File: src/rtl/psr_ctrl_pkg.sv
// Shared definitions for the PSR controller: mode encodings, exception codes,
// vector offsets, FSM state codes and the CPSR reset value.
package psr_ctrl_pkg;

  localparam logic [4:0] MODE_USR = 5'b10000;
  localparam logic [4:0] MODE_FIQ = 5'b10001;
  localparam logic [4:0] MODE_IRQ = 5'b10010;
  localparam logic [4:0] MODE_SVC = 5'b10011;
  localparam logic [4:0] MODE_ABT = 5'b10111;
  localparam logic [4:0] MODE_UND = 5'b11011;
  localparam logic [4:0] MODE_SYS = 5'b11111;

  localparam logic [2:0] EXC_UNDEF = 3'd0;
  localparam logic [2:0] EXC_SVC   = 3'd1;
  localparam logic [2:0] EXC_PABT  = 3'd2;
  localparam logic [2:0] EXC_DABT  = 3'd3;
  localparam logic [2:0] EXC_IRQ   = 3'd4;
  localparam logic [2:0] EXC_FIQ   = 3'd5;

  localparam logic [31:0] CPSR_RESET = 32'h0000_01D3;
  localparam logic [3:0]  LINK_REG   = 4'd14;

  typedef enum logic [1:0] {
    ST_IDLE = 2'd0,
    ST_SAVE = 2'd1,
    ST_LINK = 2'd2,
    ST_VECT = 2'd3
  } state_t;

  typedef enum logic [2:0] {
    BANK_FIQ,
    BANK_IRQ,
    BANK_SVC,
    BANK_ABT,
    BANK_UND,
    BANK_NONE
  } bank_t;

  function automatic logic exc_valid(input logic [2:0] t);
    return t <= EXC_FIQ;
  endfunction

  function automatic logic [4:0] exc_mode(input logic [2:0] t);
    case (t)
      EXC_UNDEF:          return MODE_UND;
      EXC_SVC:            return MODE_SVC;
      EXC_PABT, EXC_DABT: return MODE_ABT;
      EXC_IRQ:            return MODE_IRQ;
      EXC_FIQ:            return MODE_FIQ;
      default:            return MODE_SVC;
    endcase
  endfunction

  function automatic logic [31:0] exc_vector(input logic [2:0] t);
    case (t)
      EXC_UNDEF: return 32'h04;
      EXC_SVC:   return 32'h08;
      EXC_PABT:  return 32'h0C;
      EXC_DABT:  return 32'h10;
      EXC_IRQ:   return 32'h18;
      EXC_FIQ:   return 32'h1C;
      default:   return 32'h00;
    endcase
  endfunction

  function automatic bank_t mode_bank(input logic [4:0] m);
    case (m)
      MODE_FIQ: return BANK_FIQ;
      MODE_IRQ: return BANK_IRQ;
      MODE_SVC: return BANK_SVC;
      MODE_ABT: return BANK_ABT;
      MODE_UND: return BANK_UND;
      default:  return BANK_NONE;
    endcase
  endfunction

  function automatic logic mode_known(input logic [4:0] m);
    return (mode_bank(m) != BANK_NONE) || (m == MODE_USR) || (m == MODE_SYS);
  endfunction

endpackage

File: src/rtl/psr_ctrl_if.sv
// Exception, PSR-write and register-file port bundle of the PSR controller.
interface psr_ctrl_if;
  logic        exc_req;
  logic [2:0]  exc_type;
  logic [31:0] exc_ret_addr;
  logic        exc_ack;
  logic        eret;
  logic        msr_we;
  logic        msr_spsr;
  logic [31:0] msr_data;
  logic [4:0]  M;
  logic [31:0] cpsr;
  logic [31:0] spsr;
  logic        write_reg;
  logic [3:0]  w_addr;
  logic [31:0] w_data;
  logic        write_pc;
  logic [31:0] pc_data;
  logic        busy;

  modport master (
    output exc_req, exc_type, exc_ret_addr, eret, msr_we, msr_spsr, msr_data,
    input  exc_ack, M, cpsr, spsr, write_reg, w_addr, w_data, write_pc, pc_data, busy
  );

  modport slave (
    input  exc_req, exc_type, exc_ret_addr, eret, msr_we, msr_spsr, msr_data,
    output exc_ack, M, cpsr, spsr, write_reg, w_addr, w_data, write_pc, pc_data, busy
  );
endinterface

File: src/rtl/psr_spsr_bank.sv
// Five banked SPSRs (fiq, irq, svc, abt, und) with mode-indexed write and read;
// modes without a bank read as zero and ignore writes.
module psr_spsr_bank
  import psr_ctrl_pkg::*;
(
  input  logic        clk,
  input  logic        rst,
  input  logic        we,
  input  logic [4:0]  wmode,
  input  logic [31:0] wdata,
  input  logic [4:0]  rmode,
  output logic [31:0] rdata
);

  logic [31:0] fiq_q, irq_q, svc_q, abt_q, und_q;

  always_ff @(posedge clk or negedge rst) begin
    if (!rst) begin
      fiq_q <= '0;
      irq_q <= '0;
      svc_q <= '0;
      abt_q <= '0;
      und_q <= '0;
    end else if (we) begin
      case (mode_bank(wmode))
        BANK_FIQ: fiq_q <= wdata;
        BANK_IRQ: irq_q <= wdata;
        BANK_SVC: svc_q <= wdata;
        BANK_ABT: abt_q <= wdata;
        BANK_UND: und_q <= wdata;
        default:  ;
      endcase
    end
  end

  always_comb begin
    rdata = '0;
    case (mode_bank(rmode))
      BANK_FIQ: rdata = fiq_q;
      BANK_IRQ: rdata = irq_q;
      BANK_SVC: rdata = svc_q;
      BANK_ABT: rdata = abt_q;
      BANK_UND: rdata = und_q;
      default:  rdata = '0;
    endcase
  end

endmodule

File: src/rtl/psr_ctrl.sv
// PSR controller: CPSR, banked SPSRs, exception entry sequencing, eret and MSR.
// state | meaning
// IDLE  | accept exception / eret / msr
// SAVE  | SPSR[target] <= CPSR, CPSR switches to target mode
// LINK  | write return address to banked r14
// VECT  | write vector to PC, pulse exc_ack
module psr_ctrl
  import psr_ctrl_pkg::*;
(
  input  logic        clk,
  input  logic        rst,
  psr_ctrl_if.slave   bus
);

  state_t      state_q, state_d;
  logic [31:0] cpsr_q, cpsr_d;
  logic [2:0]  type_q;
  logic [31:0] addr_q;
  logic [31:0] spsr_rd;
  logic        bank_we;
  logic [4:0]  bank_mode;
  logic [31:0] bank_wdata;
  logic [4:0]  cur_mode;
  logic        has_spsr;
  logic        masked;
  logic        accept;

  assign cur_mode = cpsr_q[4:0];
  assign has_spsr = mode_bank(cur_mode) != BANK_NONE;
  assign masked   = ((bus.exc_type == EXC_IRQ) && cpsr_q[7]) ||
                    ((bus.exc_type == EXC_FIQ) && cpsr_q[6]);
  assign accept   = (state_q == ST_IDLE) && bus.exc_req && exc_valid(bus.exc_type) && !masked;

  psr_spsr_bank u_bank (
    .clk   (clk),
    .rst   (rst),
    .we    (bank_we),
    .wmode (bank_mode),
    .wdata (bank_wdata),
    .rmode (cur_mode),
    .rdata (spsr_rd)
  );

  always_ff @(posedge clk or negedge rst) begin
    if (!rst) begin
      state_q <= ST_IDLE;
      cpsr_q  <= CPSR_RESET;
      type_q  <= '0;
      addr_q  <= '0;
    end else begin
      state_q <= state_d;
      cpsr_q  <= cpsr_d;
      if (accept) begin
        type_q <= bus.exc_type;
        addr_q <= bus.exc_ret_addr;
      end
    end
  end

  always_comb begin
    state_d    = state_q;
    cpsr_d     = cpsr_q;
    bank_we    = 1'b0;
    bank_mode  = cur_mode;
    bank_wdata = bus.msr_data;
    case (state_q)
      ST_IDLE: begin
        // An asserted eret wins over msr_we even when it has no effect.
        if (accept) begin
          state_d = ST_SAVE;
        end else if (bus.eret) begin
          if (has_spsr) cpsr_d = spsr_rd;
        end else if (bus.msr_we) begin
          if (bus.msr_spsr) begin
            bank_we = has_spsr;
          end else if (cur_mode == MODE_USR) begin
            cpsr_d[31:28] = bus.msr_data[31:28];
          end else begin
            cpsr_d[31:5] = bus.msr_data[31:5];
            if (mode_known(bus.msr_data[4:0])) cpsr_d[4:0] = bus.msr_data[4:0];
          end
        end
      end
      ST_SAVE: begin
        state_d      = ST_LINK;
        bank_we      = 1'b1;
        bank_mode    = exc_mode(type_q);
        bank_wdata   = cpsr_q;
        cpsr_d[4:0]  = exc_mode(type_q);
        cpsr_d[7]    = 1'b1;
        cpsr_d[5]    = 1'b0;
        if (type_q == EXC_FIQ) cpsr_d[6] = 1'b1;
      end
      ST_LINK: state_d = ST_VECT;
      ST_VECT: state_d = ST_IDLE;
      default: state_d = ST_IDLE;
    endcase
  end

  assign bus.M         = cpsr_q[4:0];
  assign bus.cpsr      = cpsr_q;
  assign bus.spsr      = spsr_rd;
  assign bus.busy      = state_q != ST_IDLE;
  assign bus.write_reg = state_q == ST_LINK;
  assign bus.w_addr    = (state_q == ST_LINK) ? LINK_REG : 4'd0;
  assign bus.w_data    = (state_q == ST_LINK) ? addr_q : 32'd0;
  assign bus.write_pc  = state_q == ST_VECT;
  assign bus.pc_data   = (state_q == ST_VECT) ? exc_vector(type_q) : 32'd0;
  assign bus.exc_ack   = state_q == ST_VECT;

endmodule

File: src/flat_wrapper.sv
// flat-port wrapper written by rule: the top's interface ports become plain ports
module psr_ctrl_flat import psr_ctrl_pkg::*;
  (clk, rst, bus_exc_req, bus_exc_type, bus_exc_ret_addr, bus_eret, bus_msr_we, bus_msr_spsr, bus_msr_data, bus_exc_ack, bus_M, bus_cpsr, bus_spsr, bus_write_reg, bus_w_addr, bus_w_data, bus_write_pc, bus_pc_data, bus_busy);
  psr_ctrl_if bus_i ();
  input  logic clk;
  input  logic rst;
  input wire logic [$bits(bus_i.exc_req)-1:0] bus_exc_req;
  input wire logic [$bits(bus_i.exc_type)-1:0] bus_exc_type;
  input wire logic [$bits(bus_i.exc_ret_addr)-1:0] bus_exc_ret_addr;
  input wire logic [$bits(bus_i.eret)-1:0] bus_eret;
  input wire logic [$bits(bus_i.msr_we)-1:0] bus_msr_we;
  input wire logic [$bits(bus_i.msr_spsr)-1:0] bus_msr_spsr;
  input wire logic [$bits(bus_i.msr_data)-1:0] bus_msr_data;
  output wire logic [$bits(bus_i.exc_ack)-1:0] bus_exc_ack;
  output wire logic [$bits(bus_i.M)-1:0] bus_M;
  output wire logic [$bits(bus_i.cpsr)-1:0] bus_cpsr;
  output wire logic [$bits(bus_i.spsr)-1:0] bus_spsr;
  output wire logic [$bits(bus_i.write_reg)-1:0] bus_write_reg;
  output wire logic [$bits(bus_i.w_addr)-1:0] bus_w_addr;
  output wire logic [$bits(bus_i.w_data)-1:0] bus_w_data;
  output wire logic [$bits(bus_i.write_pc)-1:0] bus_write_pc;
  output wire logic [$bits(bus_i.pc_data)-1:0] bus_pc_data;
  output wire logic [$bits(bus_i.busy)-1:0] bus_busy;
  assign bus_i.exc_req = bus_exc_req;
  assign bus_i.exc_type = bus_exc_type;
  assign bus_i.exc_ret_addr = bus_exc_ret_addr;
  assign bus_i.eret = bus_eret;
  assign bus_i.msr_we = bus_msr_we;
  assign bus_i.msr_spsr = bus_msr_spsr;
  assign bus_i.msr_data = bus_msr_data;
  assign bus_exc_ack = bus_i.exc_ack;
  assign bus_M = bus_i.M;
  assign bus_cpsr = bus_i.cpsr;
  assign bus_spsr = bus_i.spsr;
  assign bus_write_reg = bus_i.write_reg;
  assign bus_w_addr = bus_i.w_addr;
  assign bus_w_data = bus_i.w_data;
  assign bus_write_pc = bus_i.write_pc;
  assign bus_pc_data = bus_i.pc_data;
  assign bus_busy = bus_i.busy;
  psr_ctrl u_core (.clk(clk), .rst(rst), .bus(bus_i));
endmodule
File: config.mk
export PLATFORM = ihp-sg13g2
export DESIGN_NAME = psr_ctrl_flat
export DESIGN_NICKNAME = d
export VERILOG_FILES = /design/src/rtl/psr_ctrl_pkg.sv /design/src/rtl/psr_ctrl_if.sv /design/src/rtl/psr_spsr_bank.sv /design/src/rtl/psr_ctrl.sv /design/src/flat_wrapper.sv
export SDC_FILE = /design/constraint.sdc
export NUM_CORES = 1
export LEC_CHECK = 0
export BUFFER_PORTS_ARGS = -buffer_cell sg13g2_buf_2
export CORE_MARGIN = 20
export CORE_UTILIZATION = 48
export CTS_CLUSTER_DIAMETER = 40
export DETAILED_ROUTE_END_ITERATION = 10
export HOLD_SLACK_MARGIN = 0.02
export PLACE_DENSITY = 0.71
export SETUP_SLACK_MARGIN = 0.15
export SKIP_CTS_REPAIR_TIMING = 1
export SLEW_MARGIN = 20
export SYNTH_ARGS = -nofsm -noshare
export SYNTH_HDL_FRONTEND = slang
export SYNTH_SLANG_ARGS = --single-unit
export TNS_END_PERCENT = 5
File: constraint.sdc
create_clock -name clk -period 1.58 [get_ports clk]
set_clock_uncertainty 0.05 [all_clocks]
set_input_delay 0.316 -clock clk [delete_from_list [all_inputs] [get_ports clk]]
set_output_delay 0.316 -clock clk [all_outputs]
set_load 0.1 [all_outputs]
### Word-level counts from Yosys, hierarchy flattened

Index checks and enable logic that the tools add are counted.

* bitwise logic cells: 1
* reductions and logical operators: 27
* eq/ne operators: 49
* muxes and demuxes: 34
* magnitude comparators: 1

Operators by type and width (count)
* $mux 32: 6
* $pmux 32 s5: 1
* $eq 5x5->1 const B: 18
* $pmux 3 s5: 3
* $pmux 5 s6: 1
* $mux 28: 1
* $mux 3: 7
* $eq 3x2->1 const B: 6
* $eq 3x3->1 const B: 6
* $ne 3x3->1 const B: 6
* $pmux 4 s4: 1
* $pmux 8 s2: 1
* $mux 5: 3
* $reduce_and 7->1: 2
* $reduce_and 6->1: 2
* $reduce_and 2->1: 5
* $eq 3x1->1 const B: 3
* $logic_not 3->1: 3
* $mux 8: 1
* $pmux 2 s4: 1
* $ne 2x1->1 const B: 3
* $ne 2x2->1 const B: 3
* $reduce_bool 2->1: 3
* $logic_and 1x1->1: 5
* 14 further kinds: 21

* logic and storage cells: 125
* register bits after elaboration: 229
* input port bits: 73
* output and inout bits: 141

### Depth between registers and ports, before layout

Gate-level depths: netlist of run 1.

* depth in word-level cells: 18
* mapped depth: 11
* mapped depth without buffers: 6

### Cells and area by module

A second synthesis of run 1 with hierarchy kept.

* cells, all modules: 982
* area, all modules: 20954.1 um^2

By module, submodules not included
* psr_spsr_bank: area an instance 13288.3 um^2, instances 1, cells each 536, seq. area each 7838.2 um^2
* psr_ctrl: area an instance 7665.8 um^2, instances 1, cells each 446, seq. area each 3380.2 um^2

### Worst setup path before layout of run 1

No wires, ideal clock.

* path kind: reg-to-reg
* start: register u_core.cpsr_q[2], in the netlist u_core.bus.cpsr[2]
* end: register u_core.cpsr_q[5], in the netlist u_core.bus.cpsr[5]
* arrival: 2.240 ns
* setup time: 0.125 ns
* cell stages (with the launch flop): 9
* data required time: 1.405 ns
* period minus slack after synthesis: 2.415 ns
* setup slack: -0.835 ns
* buffers on the path: 3
* cells stage by stage: dfrbpq_1 -> buf_4 -> buf_2 -> buf_1 -> mux2_1 -> nand2_1 -> nand3_1 -> o21ai_1 -> o21ai_1

* longest elaborated chain between the ends: 8
* elaborated cells between the ends (all ways): 21
* classes of those cells: 13 x eq/ne; 6 x mux; 2 x reduce/logical

RTL lines
* start: declaration: RTL line psr_ctrl.sv:16 `logic [31:0] cpsr_q, cpsr_d;`
* start signal: assignment: RTL line psr_ctrl.sv:52 `cpsr_q <= cpsr_d;`
* $eq 5x5->1: RTL line psr_ctrl_pkg.sv:67 `case (m)`
* $pmux 3 s5 *: RTL line psr_ctrl_pkg.sv:67
* $eq 3x3->1 (tied with other cells): RTL line psr_spsr_bank.sv:38 `case (mode_bank(rmode))`
* $pmux 32 s5 *: RTL line psr_spsr_bank.sv:38
* named net bus_spsr[5]: RTL line flat_wrapper.sv:17 `output wire logic [$bits(bus_i.spsr)-1:0] bus_spsr;`
* $mux 32 *: RTL line psr_ctrl.sv:72 `if (has_spsr) cpsr_d = spsr_rd;`
* $mux 32 *: RTL line psr_ctrl.sv:71 `end else if (bus.eret) begin`
* $mux 8 *: RTL line psr_ctrl.sv:69 `if (accept) begin`
* $pmux 8 s2 *: RTL line psr_ctrl.sv:66 `case (state_q)`

Mark *: on every way through the listed nets, which the timed path passes. The rest lies on a longest branch. The select of a mux whose other input is x is not followed.
A chain may end at the register's enable or synchronous reset.

### Worst setup path after layout of run 1

* start: register u_core.cpsr_q[4], in the netlist u_core.bus.cpsr[4]
* end: output bus_spsr[17]

* longest elaborated chain between the ends: 4
* elaborated cells between the ends (all ways): 12
* classes of those cells: 9 x eq/ne; 2 x mux; 1 x reduce/logical

RTL lines (RTL line)
* $eq 5x5->1: psr_ctrl_pkg.sv:67
* $pmux 3 s5 *: psr_ctrl_pkg.sv:67
* $eq 3x3->1 (tied with other cells): psr_spsr_bank.sv:38
* $pmux 32 s5 *: psr_spsr_bank.sv:38
* end: declaration: flat_wrapper.sv:17

Mark *: on every way between the ends. The rest lies on a longest branch, timed or not.

==> results of run 1 <==
routing by layer:
metal / track usage (%) / share of wire (%)
Metal5: 0 / 0.052
Metal4: 0.3779 / 3.6
Metal2: 24.29 / 53
Metal3: 15.58 / 43
area by class of cell:
cell class                      instances  area (sq um)
Multi-Input combinational cell        646          8277
Sequential cell                       229         11230
Fill cell                            1627         12050
Timing Repair Buffer                  393          6570
Tie cell                               30         217.7
Clock buffer                           73          2854
Clock inverter                         12         87.09
Inverter                               12         67.13
path summary, 6_finish.rpt:
| path | from | to | slack, ns |
|---|---|---|---|
| worst min-delay path | bus_exc_type[1] | u_core.type_q[1] | 0.13 |
| worst max-delay path | u_core.bus.cpsr[4] | bus_spsr[17] | -0.22 |
| max in group asynchronous | rst | u_core.u_bank.und_q[18] | 0.71 |
| min in group asynchronous | rst | u_core.u_bank.abt_q[12] | 0.24 |
| worst max register to register | u_core.bus.cpsr[0] | u_core.u_bank.irq_q[7] | -0.01 |
| worst min register to register | u_core.bus.cpsr[8] | u_core.bus.cpsr[8] | 0.23 |
cell families (layout without fill, tap and decap cells):
group / count (synthesis) / after routing / synth area share (%)
xor+xnor: 1 / 1 / 0.07081
compound gates: 162 / 162 / 7.911
simple gates: 239 / 239 / 9.958
mux: 244 / 244 / 21.60
flops: 229 / 229 / 54.73
other cells: 1 / 30 / 0.03541
buf+inv: 128 / 490 / 5.700
state kept, by name, summed over array words and instances, names as in the netlist:
register             cells
u_core.u_bank.irq_q     32
u_core.u_bank.und_q     32
u_core.bus.cpsr         32
u_core.addr_q           32
u_core.u_bank.fiq_q     32
u_core.u_bank.abt_q     32
u_core.type_q            3
u_core.state_q           2
u_core.u_bank.svc_q     32
synth_stat cells (6+ instances only):
| master | number |
|---|---|
| sg13g2_a21oi_1 | 18 |
| sg13g2_a22oi_1 | 60 |
| sg13g2_and2_1 | 41 |
| sg13g2_buf_1 | 71 |
| sg13g2_buf_2 | 22 |
| sg13g2_buf_4 | 17 |
| sg13g2_buf_8 | 6 |
| sg13g2_dfrbpq_1 | 229 |
| sg13g2_inv_1 | 12 |
| sg13g2_mux2_1 | 244 |
| sg13g2_nand2_1 | 99 |
| sg13g2_nand3_1 | 12 |
| sg13g2_nand4_1 | 8 |
| sg13g2_nor2_1 | 24 |
| sg13g2_nor2b_1 | 9 |
| sg13g2_o21ai_1 | 75 |
| sg13g2_or2_1 | 22 |
worst register-to-register path, stage delays in order (launching register included):
cell             delay (ns)
sg13g2_dfrbpq_2        0.23
sg13g2_buf_8           0.09
sg13g2_buf_1           0.07
sg13g2_buf_1           0.08
sg13g2_nor2_2          0.04
sg13g2_a221oi_1        0.25
sg13g2_o21ai_1         0.12
sg13g2_nand4_1         0.08
sg13g2_buf_8           0.11
sg13g2_buf_8           0.09
sg13g2_buf_1           0.10
sg13g2_nand2_1         0.09
sg13g2_o21ai_1         0.05
per-stage QoR:
step / utilization (%) / worst slack (ns) / setup TNS [ns] / std cells
detailed placement: 61.86 / -0.1147 / -2.337 / 1284
CTS: 68.98 / -0.3545 / -10.06 / 1369
floorplan: - / -0.5251 / -21.10 / 1033
global route: 70.87 / -0.3075 / -16.12 / 1395
finish: 70.87 / -0.2195 / -5.476 / 1395
global placement: 61.86 / -0.1256 / -1.060 / 1284
power groups by stage:
stage                     combinational (uW)  clock [uW]  sequential [uW]
final                                  13800        7950            12400
after global placement                 13000           0            12400
after CTS                              13200        7960            12400
after global routing                   14400        8190            12600
after detailed placement               13100           0            12400
after floorplan                         7520           0            12900
==> results.md, run 1 <==
* finished, violations left — outcome
* setup timing — failing checks
* 113.9% — final worst-path cycle share
* 0 — aggregate global routing overflow
* 9.820% — global-route total usage across every layer
* sg13g2_dfrbpq_1 — most area-hungry cell type in the Yosys netlist
* 25580 sq um — post-place instance area
* 20500 sq um — post-synthesis cell area
* sg13g2_dfrbpq_1 55%, sg13g2_mux2_1 22%, sg13g2_nand2_1 3.5% — top area cells in the synthesized netlist
* 0.02 ns — clock transition time at the flip-flop clock pins of the worst setup and hold paths
* 183 — input/output buffers
* sg13g2_buf_8 — root buffer selected by CTS
* 35.13 mm — total half-perimeter wirelength after legalization and detailed placement
* yes — unrepaired setup endpoints after global routing
* 46.59 mm — WL final
* 0 — pins over their fanout limit
* 0 — tapcells inserted
* 0 — number of violations of the max-capacitance limit
* 1.658 mm — detailed-routed wire length on Metal4
* 33.40 um — wire length per cell
* 69.33 mm — first-pass GRT wire length
* done — TritonCTS clock tree
* sg13g2_dfrbpq_1 — leading register cell type out of synthesis
* 12 — Worst Reg-to-Reg Cells
* 33 — post-synthesis cell type count
* 1004 — Post-Syn Instances
* 1.43 ns — Crit path arrival time
* 10840 uW — switching component of the power
* buffers and inverters — largest delay contributor family on the critical path
* flip-flop — critical path startpoint category
* sg13g2_mux2_1 — most common cell after layout, fill and taps aside
* output port — Critical Path End Type
* 29300 sq um — Layout Cell Area excl Fill
* 1 — yosys warns
* 246.7 um — DIE WIDTH
* 42.94% — synthesis-to-finish area growth
* 0.32 ns — latest clock arrival within the worst-skew pair
* 0.1332 ns — worst-case hold slack
* 54.73% — portion of synthesized cell area occupied by the leading cell type
* sg13g2_dfrbpq_2 — critical path's slowest cell
* 41350 sq um — area of the core region
* 0.02101 V — maximum resistive drop on vdd
* 0 — total DRC errors in the routed layout
* 0.5739 — Routability Congestion
* 1.21 ns — Req. time, crit path
* 34 — number of failing setup endpoints in the final timing report
* 0.21 ns — worst stage delay on the critical path
* 0 — antenna violations before repair
* 23.3% — Clk pwr share
* 8 — CP Depth
* buf_2 -> nor4_2 -> buf_2 -> buf_8 -> buf_8 -> a22oi_1 -> nand2_2 -> buf_16 — CP cell instances
* 4 — iteration count of the initial detailed-routing pass
* 1.800 ns — final critical path time including I/O delays and setup
* -0.2195 ns — slack of the critical path
* 246.7 um — height of the die
* 0 — number of hold violations in the final report
* 40.3% — combinational cell fraction of total power
* 34150 uW — total power consumption of the routed design
* 229 — register bit total from synthesis
* 0 — number of diodes added for antenna fixing
* 244 x sg13g2_mux2_1, 222 x sg13g2_dfrbpq_1, 154 x sg13g2_buf_2, 116 x sg13g2_buf_16, 101 x sg13g2_buf_1 — commonest cells after routing, fill and taps aside
* 3 — number of H-tree branching levels
* 31.74% — Switching Fraction
* 23310 uW — cell-internal power
* 0.3638 ns — actual slew at the worst max-slew pin
* 54.73% — fraction of the yosys area taken by sequential cells
* 9213 — number of global-route vias before repair
* 214 — top-level I/O count
* 20.42 sq um — synthesized area divided by synthesized cell count
* 1.115 uW — leakage power
* 1436 — Layout Nets
* 20.24 mm — detailed-routed wire length on Metal3
* input port to flip-flop — worst min-delay path category
* 85.49% — worst-case headroom to the max-slew limit
* 8 — critical-path maximum fanout
* 53 — std cell rows
* 8750 — via total after detailed routing
* 49.58% — starting density of the core
* 36.4% — register share of total power
* 5 — number of buffers and inverters on the critical path
* 494 — violation count after the first detailed-routing iteration
* flip-flop to output port — startpoint-to-endpoint class of the critical path
* 32.26% — ratio of cells with drive above 1 in the final layout
* 60840 sq um — area of the die
* 0 — number of max-slew violations in the final report
* 1165 nW/um^2 — cell area power density
* 229 — total number of clock tree sinks
* 0 — count of nets left with antenna violations after detail routing
* 24.66 mm — DRT Metal2 WL
* 3 — depth of the worst hold-timing path
* 555.7 MHz — highest attainable clock frequency
* 6.272 — number of vias per cell
* 3 — worst-case clock buffer depth
* 51 — number of CTS-inserted buffers
* 9 — pin count of the biggest net entering global routing
Note: power is estimated with default switching activity, not from simulation.
==> run 2, diff against run 1 <==
- ABC_AREA: unset -> 1
- CORE_ASPECT_RATIO: unset -> 1.2
==> results.md, run 2 <==
* 6.306 — number of vias per cell, +0.54%
* 1.21 ns — Req. time, crit path, about the same
* 516 x sg13g2_nand2_1, 229 x sg13g2_dfrbpq_1, 161 x sg13g2_nand4_1 — leading cell types by count after synthesis
* sg13g2_dfrbpq_1 50%, sg13g2_nand2_1 17%, sg13g2_nand4_1 7.8% — top area cells in the synthesized netlist
* 0.02861 V — maximum resistive drop on vdd, +36%
* sg13g2_nor2_2 — cell type with the highest occurrence count on the critical path
* 0 — aggregate global routing overflow, unchanged
* 85.54 mm — first-pass GRT wire length, +23%
* 0 — count of nets left with antenna violations after detail routing, unchanged
* 183 — input/output buffers, unchanged
* 33.3% — register share of total power, -3.1 points
* 47.7% — combinational cell fraction of total power, +7.4 points
* sg13g2_nand2_1 — leading cell type by number of instances after synthesis
* 897 — violation count after the first detailed-routing iteration, +82%
* 11.20% — global-route total usage across every layer, +1.4 points
* 0 — number of max-slew violations in the final report, unchanged
* sg13g2_dfrbpq_1 — leading register cell type out of synthesis
* 4 — iteration count of the initial detailed-routing pass, unchanged
* 0.31 ns — latest clock arrival within the worst-skew pair, about the same
* 18.9% — Clk pwr share, -4.4 points
* 65710 sq um — area of the die, +8.0%
* 0.21 ns — worst stage delay on the critical path, about the same
* 11731 — number of global-route vias before repair, +27%
* 1.48 ns — Crit path arrival time, +0.05 ns
* input port to flip-flop — worst min-delay path category
* sg13g2_nand2_1 — most common cell after layout, fill and taps aside
* 15.30 sq um — synthesized area divided by synthesized cell count, -25%
* 0.5936 — Routability Congestion, +3.4%
* 459 x sg13g2_nand2_1, 224 x sg13g2_dfrbpq_1, 172 x sg13g2_buf_2, 161 x sg13g2_nand4_1, 131 x sg13g2_buf_1 — commonest cells after routing, fill and taps aside
* sg13g2_dfrbpq_1 — most area-hungry cell type in the Yosys netlist
* 36.58% — Switching Fraction, +4.8 points
* flip-flop — critical path startpoint category
* 61 — std cell rows, +15%
* -0.2676 ns — slack of the critical path, -0.04804 ns
* 1.848 ns — final critical path time including I/O delays and setup, +0.04804 ns
* 50.00% — portion of synthesized cell area occupied by the leading cell type, -4.7 points
* 1 — yosys warns, unchanged
* 23300 uW — cell-internal power, about the same
* setup timing — failing checks
* flip-flop to output port — startpoint-to-endpoint class of the critical path
* output port — Critical Path End Type
* 229 — register bit total from synthesis, unchanged
* 41.65% — synthesis-to-finish area growth
* 12127 — via total after detailed routing, +39%
* done — TritonCTS clock tree
* 0.1505 ns — worst-case hold slack, +0.01727 ns
* 0 — number of violations of the max-capacitance limit, unchanged
* yes — unrepaired setup endpoints after global routing
* 22440 sq um — post-synthesis cell area, +9.4%
* 0 — total DRC errors in the routed layout, unchanged
* sg13g2_dfrbpq_2 — critical path's slowest cell
* 3 — worst-case clock buffer depth, unchanged
* 6 — critical-path maximum fanout, -2
* sg13g2_buf_8 — root buffer selected by CTS
* 0 — tapcells inserted, unchanged
* 0 — number of diodes added for antenna fixing, unchanged
* nor2_2 -> nand2_2 -> nor2_2 -> buf_8 -> buf_1 -> a22oi_1 -> nand3_1 -> buf_2 -> buf_16 — CP cell instances
* finished, violations left — outcome
* 229 — total number of clock tree sinks, unchanged
* 59.13 mm — WL final, +27%
* 0.3423 ns — actual slew at the worst max-slew pin, -0.02145 ns
* 3 — number of H-tree branching levels, unchanged
* 43.81 mm — total half-perimeter wirelength after legalization and detailed placement, +25%
* 0.02 ns — clock transition time at the flip-flop clock pins of the worst setup and hold paths, about the same
* 214 — top-level I/O count, unchanged
* 0 — number of hold violations in the final report, unchanged
* 13440 uW — switching component of the power, +24%
* 174 — number of failing setup endpoints in the final timing report, +410%
* 30.75 um — wire length per cell, -7.9%
* 49 — number of CTS-inserted buffers, -3.9%
* 0 — pins over their fanout limit, unchanged
* 1466 — Post-Syn Instances, +46%
* 1.200 uW — leakage power, +7.6%
* 1970 — Layout Nets, +37%
* 1923 — post-layout instance count excluding filler cells, +38%
* 45380 sq um — area of the core region, +9.7%
* 1156 nW/um^2 — cell area power density, -0.82%
* 28 — post-synthesis cell type count, -15%
* 50.00% — fraction of the yosys area taken by sequential cells, -4.7 points
* 1815 — total placed cells including tap cells, +41%
* 116.9% — final worst-path cycle share, +3.0 points
* 36730 uW — total power consumption of the routed design, +7.6%
* 31.83% — ratio of cells with drive above 1 in the final layout, -0.43 points
* 49.44% — starting density of the core, -0.13 points
* 276.8 um — height of the die, +12%
* 0 — antenna violations before repair, unchanged
* 541.2 MHz — highest attainable clock frequency, -2.6%
* 237.4 um — DIE WIDTH, -3.8%
* 86.35% — worst-case headroom to the max-slew limit, +0.86 points
* 9 — pin count of the biggest net entering global routing, unchanged
run 2: final timing paths:
kind	startpoint	endpoint	slack, ns	cells after the start
setup / recovery	u_core.bus.cpsr[3]	bus_spsr[4]	-0.27	9
hold / removal	bus_exc_type[1]	u_core.type_q[1]	0.15	3
setup reg to reg	u_core.bus.cpsr[3]	u_core.u_bank.fiq_q[16]	-0.12	12
hold reg to reg	u_core.u_bank.irq_q[10]	u_core.u_bank.irq_q[10]	0.23	2
max in group asynchronous	rst	u_core.bus.cpsr[13]	0.71	4
min in group asynchronous	rst	u_core.u_bank.und_q[23]	0.21	1
run 2: logic make-up after synthesis:
| logic type | count (synthesis) | share of synthesized area [%] |
|---|---|---|
| AND/OR/NAND/NOR | 875 | 32.36 |
| AO/OA/AOI/OAI | 106 | 4.580 |
| other | 1 | 0.03235 |
| multiplexers | 51 | 4.124 |
| buffers and inverters | 204 | 8.896 |
| flip-flops | 229 | 50.00 |
run 2: power by group through the flow:
stage	Clock [uW]	Combinational [uW]	Sequential, uW
global placement	0	15200	12100
floorplan	0	8840	12900
detailed placement	0	15400	12200
global route	7210	18400	12400
CTS	6970	15500	12200
finish	6960	17500	12200
run 2: layout make-up:
class | instances | area [sq um]
tie cells | 30 | 217.7
repair buffers | 508 | 7798
clock buffers | 61 | 2397
flip-flops and latches | 229 | 11230
inverters | 47 | 297.6
multi-input cells | 1032 | 9725
fillers | 1954 | 13600
clock inverters | 16 | 119.8
run 2: through the flow:
stage / setup TNS (ns) / instance area (sq um) / util, % / setup slack [ns]
final: -13.06 / 31780 / 70.04 / -0.2676
after global routing: -29.76 / 31780 / 70.04 / -0.3584
after CTS: -17.76 / 29710 / 65.47 / -0.3730
after detailed placement: -3.004 / 27190 / 59.92 / -0.07378
after global placement: -1.407 / 27190 / 59.92 / -0.05377
after floorplan: -21.08 / 22840 / - / -0.4064
run 2: critical path, delay by kind of cell (launching register included):
| kind | cells | cell delay, ns |
|---|---|---|
| compound gates | 1 | 0.07 |
| buf+inv | 4 | 0.42 |
| simple gates | 4 | 0.47 |
| flops | 1 | 0.21 |
run 2: metal layers:
layer / GRT usage (%) / up-vias / wire (um)
Metal4: 0.4113 / 10 / 3690
Metal1: - / 5920 / -
Metal3: 17.23 / 519 / 25120
Metal5: 0.03211 / - / 96
Metal2: 28.17 / 5678 / 30220
==> run 3, diff against run 2 <==
- ABC_AREA: 1 -> unset
- CORE_UTILIZATION: 48 -> 35
- PLACE_DENSITY: 0.71 -> unset
==> results.md, run 3 (synthesized netlist as in run 1, its figures left out) <==
* output port — Critical Path End Type
* 108.4% — final worst-path cycle share, -8.5 points
* 0.32 ns — latest clock arrival within the worst-skew pair, about the same
* finished, violations left — outcome
* 0.02210 V — maximum resistive drop on vdd, -23%
* 0 — pins over their fanout limit, unchanged
* 0.2903 ns — actual slew at the worst max-slew pin, -0.05200 ns
* setup timing — failing checks
* 583.9 MHz — highest attainable clock frequency, +7.9%
* 0 — number of max-slew violations in the final report, unchanged
* 67.98 mm — first-pass GRT wire length, -21%
* done — TritonCTS clock tree
* 9203 — number of global-route vias before repair, -22%
* 1415 — post-layout instance count excluding filler cells, -26%
* 0 — aggregate global routing overflow, unchanged
* 8 — critical-path maximum fanout, +2
* flip-flop — critical path startpoint category
* 1151 nW/um^2 — cell area power density, -0.41%
* 244 x sg13g2_mux2_1, 222 x sg13g2_dfrbpq_1, 146 x sg13g2_buf_2, 110 x sg13g2_buf_16, 105 x sg13g2_buf_1 — commonest cells after routing, fill and taps aside
* 3 — worst-case clock buffer depth, unchanged
* 88.42% — worst-case headroom to the max-slew limit, +2.1 points
* input port to flip-flop — worst min-delay path category
* 0 — tapcells inserted, unchanged
* 183 — input/output buffers, unchanged
* 0 — antenna violations before repair, unchanged
* 47.44 mm — WL final, -20%
* 395 — violation count after the first detailed-routing iteration, -56%
* 214 — top-level I/O count, unchanged
* 7.366% — global-route total usage across every layer, -3.8 points
* 8722 — via total after detailed routing, -28%
* 305.1 um — height of the die, +10%
* 0 — total DRC errors in the routed layout, unchanged
* sg13g2_mux2_1 — most common cell after layout, fill and taps aside
* 0 — count of nets left with antenna violations after detail routing, unchanged
* 35.31 mm — total half-perimeter wirelength after legalization and detailed placement, -19%
* 0 — number of violations of the max-capacitance limit, unchanged
* 0.02 ns — clock transition time at the flip-flop clock pins of the worst setup and hold paths, about the same
* 79620 sq um — area of the die, +21%
* 53 — number of CTS-inserted buffers, +8.2%
* 0 — number of diodes added for antenna fixing, unchanged
* -0.1326 ns — slack of the critical path, +0.1350 ns
* 69 — std cell rows, +13%
* 35.68% — starting density of the core, -14 points
* 1289 — total placed cells including tap cells, -29%
* 57460 sq um — area of the core region, +27%
* 34140 uW — total power consumption of the routed design, -7.1%
* 4 — iteration count of the initial detailed-routing pass, unchanged
* 229 — total number of clock tree sinks, unchanged
* 3 — number of H-tree branching levels, unchanged
* 0.5819 — Routability Congestion, -2.0%
* 33.53 um — wire length per cell, +9.0%
* 1.21 ns — Req. time, crit path, about the same
* 260.9 um — DIE WIDTH, +9.9%
* flip-flop to output port — startpoint-to-endpoint class of the critical path
* sg13g2_buf_8 — root buffer selected by CTS
* 34 — number of failing setup endpoints in the final timing report, -80%
* 32.72% — ratio of cells with drive above 1 in the final layout, +0.90 points
* 0 — number of hold violations in the final report, unchanged
* 2.095 uW — leakage power, +75%
* 2929 — number of filler instances in the final layout, +50%
* 44.69% — synthesis-to-finish area growth
* yes — unrepaired setup endpoints after global routing
* 1.35 ns — Crit path arrival time, -0.13 ns
* -0.12 ns — setup slack, reg-to-reg, about the same
* 0.1279 ns — worst-case hold slack, -0.02263 ns
* 1.713 ns — final critical path time including I/O delays and setup, -0.1350 ns
* 9 — pin count of the biggest net entering global routing, unchanged
* 1455 — Layout Nets, -26%
* 6.164 — number of vias per cell, -2.3%
[run 3: cell types whose count changed in the layout (fill, tap and decap cells not counted), moves of 31 or more]
| cell | before | now |
|---|---|---|
| sg13g2_nand2_1 | 459 | 64 |
| sg13g2_mux2_1 | 51 | 244 |
| sg13g2_nand4_1 | 161 | 8 |
| sg13g2_o21ai_1 | 24 | 75 |
| sg13g2_nand3_1 | 51 | 12 |
| sg13g2_nor2b_2 | 38 | 2 |
| sg13g2_buf_8 | 129 | 98 |
[run 3: path summary, 6_finish.rpt]
check / start / to / cells after the start
max reg2reg: u_core.bus.cpsr[2] / u_core.bus.cpsr[12] / 15
min reg2reg: u_core.u_bank.fiq_q[1] / u_core.u_bank.fiq_q[1] / 2
min in group asynchronous: rst / u_core.addr_q[14] / 1
max in group asynchronous: rst / u_core.u_bank.fiq_q[2] / 4
max: u_core.bus.cpsr[2] / bus_spsr[6] / 6
min: bus_exc_type[1] / u_core.type_q[1] / 3
[run 3: final cells by class]
class                   instances  area [sq um]  area share, %
flip-flops and latches        229         11230          37.86
multi-input cells             646          8310          28.02
clock buffers                  70          2783          9.383
inverters                      12         67.13         0.2263
tie cells                      30         217.7         0.7340
clock inverters                18         143.3         0.4832
repair buffers                410          6909          23.29
[run 3: worst max-delay path, cell delays in order (launching register included)]
cell             delay [ns]
sg13g2_dfrbpq_2        0.26
sg13g2_buf_2           0.14
sg13g2_buf_8           0.10
sg13g2_mux2_1          0.17
sg13g2_a22oi_1         0.12
sg13g2_nand2_2         0.12
sg13g2_buf_16          0.12
[run 3: through the flow]
step	instance area [sq um]	utilization, %	setup slack [ns]	setup TNS (ns)
after floorplan	20790	-	-0.5251	-21.10
after global placement	24830	43.20	-0.04279	-1.205
after detailed placement	24830	43.20	-0.05774	-2.666
after CTS	27750	48.30	-0.2868	-15.29
after global routing	29660	51.62	-0.2304	-8.274
final	29660	51.62	-0.1326	-3.095
[run 3: power breakdown]
| group | internal, uW | switching, uW | total, uW |
|---|---|---|---|
| Sequential | 11400 | 996 | 12400 |
| Clock | 5640 | 2230 | 7870 |
| Combinational | 6210 | 7650 | 13900 |
| Total | 23300 | 10900 | 34100 |
[run 3: routing by layer]
metal | share of wire, % | vias up | GRT usage [%] | wire [um]
Metal5 | 0 | - | 0 | 0
Metal4 | 2.0 | 0 | 0 | 958
Metal3 | 47 | 165 | 12.71 | 22160
Metal2 | 51 | 4104 | 17.19 | 24320
Metal1 | - | 4453 | - | -
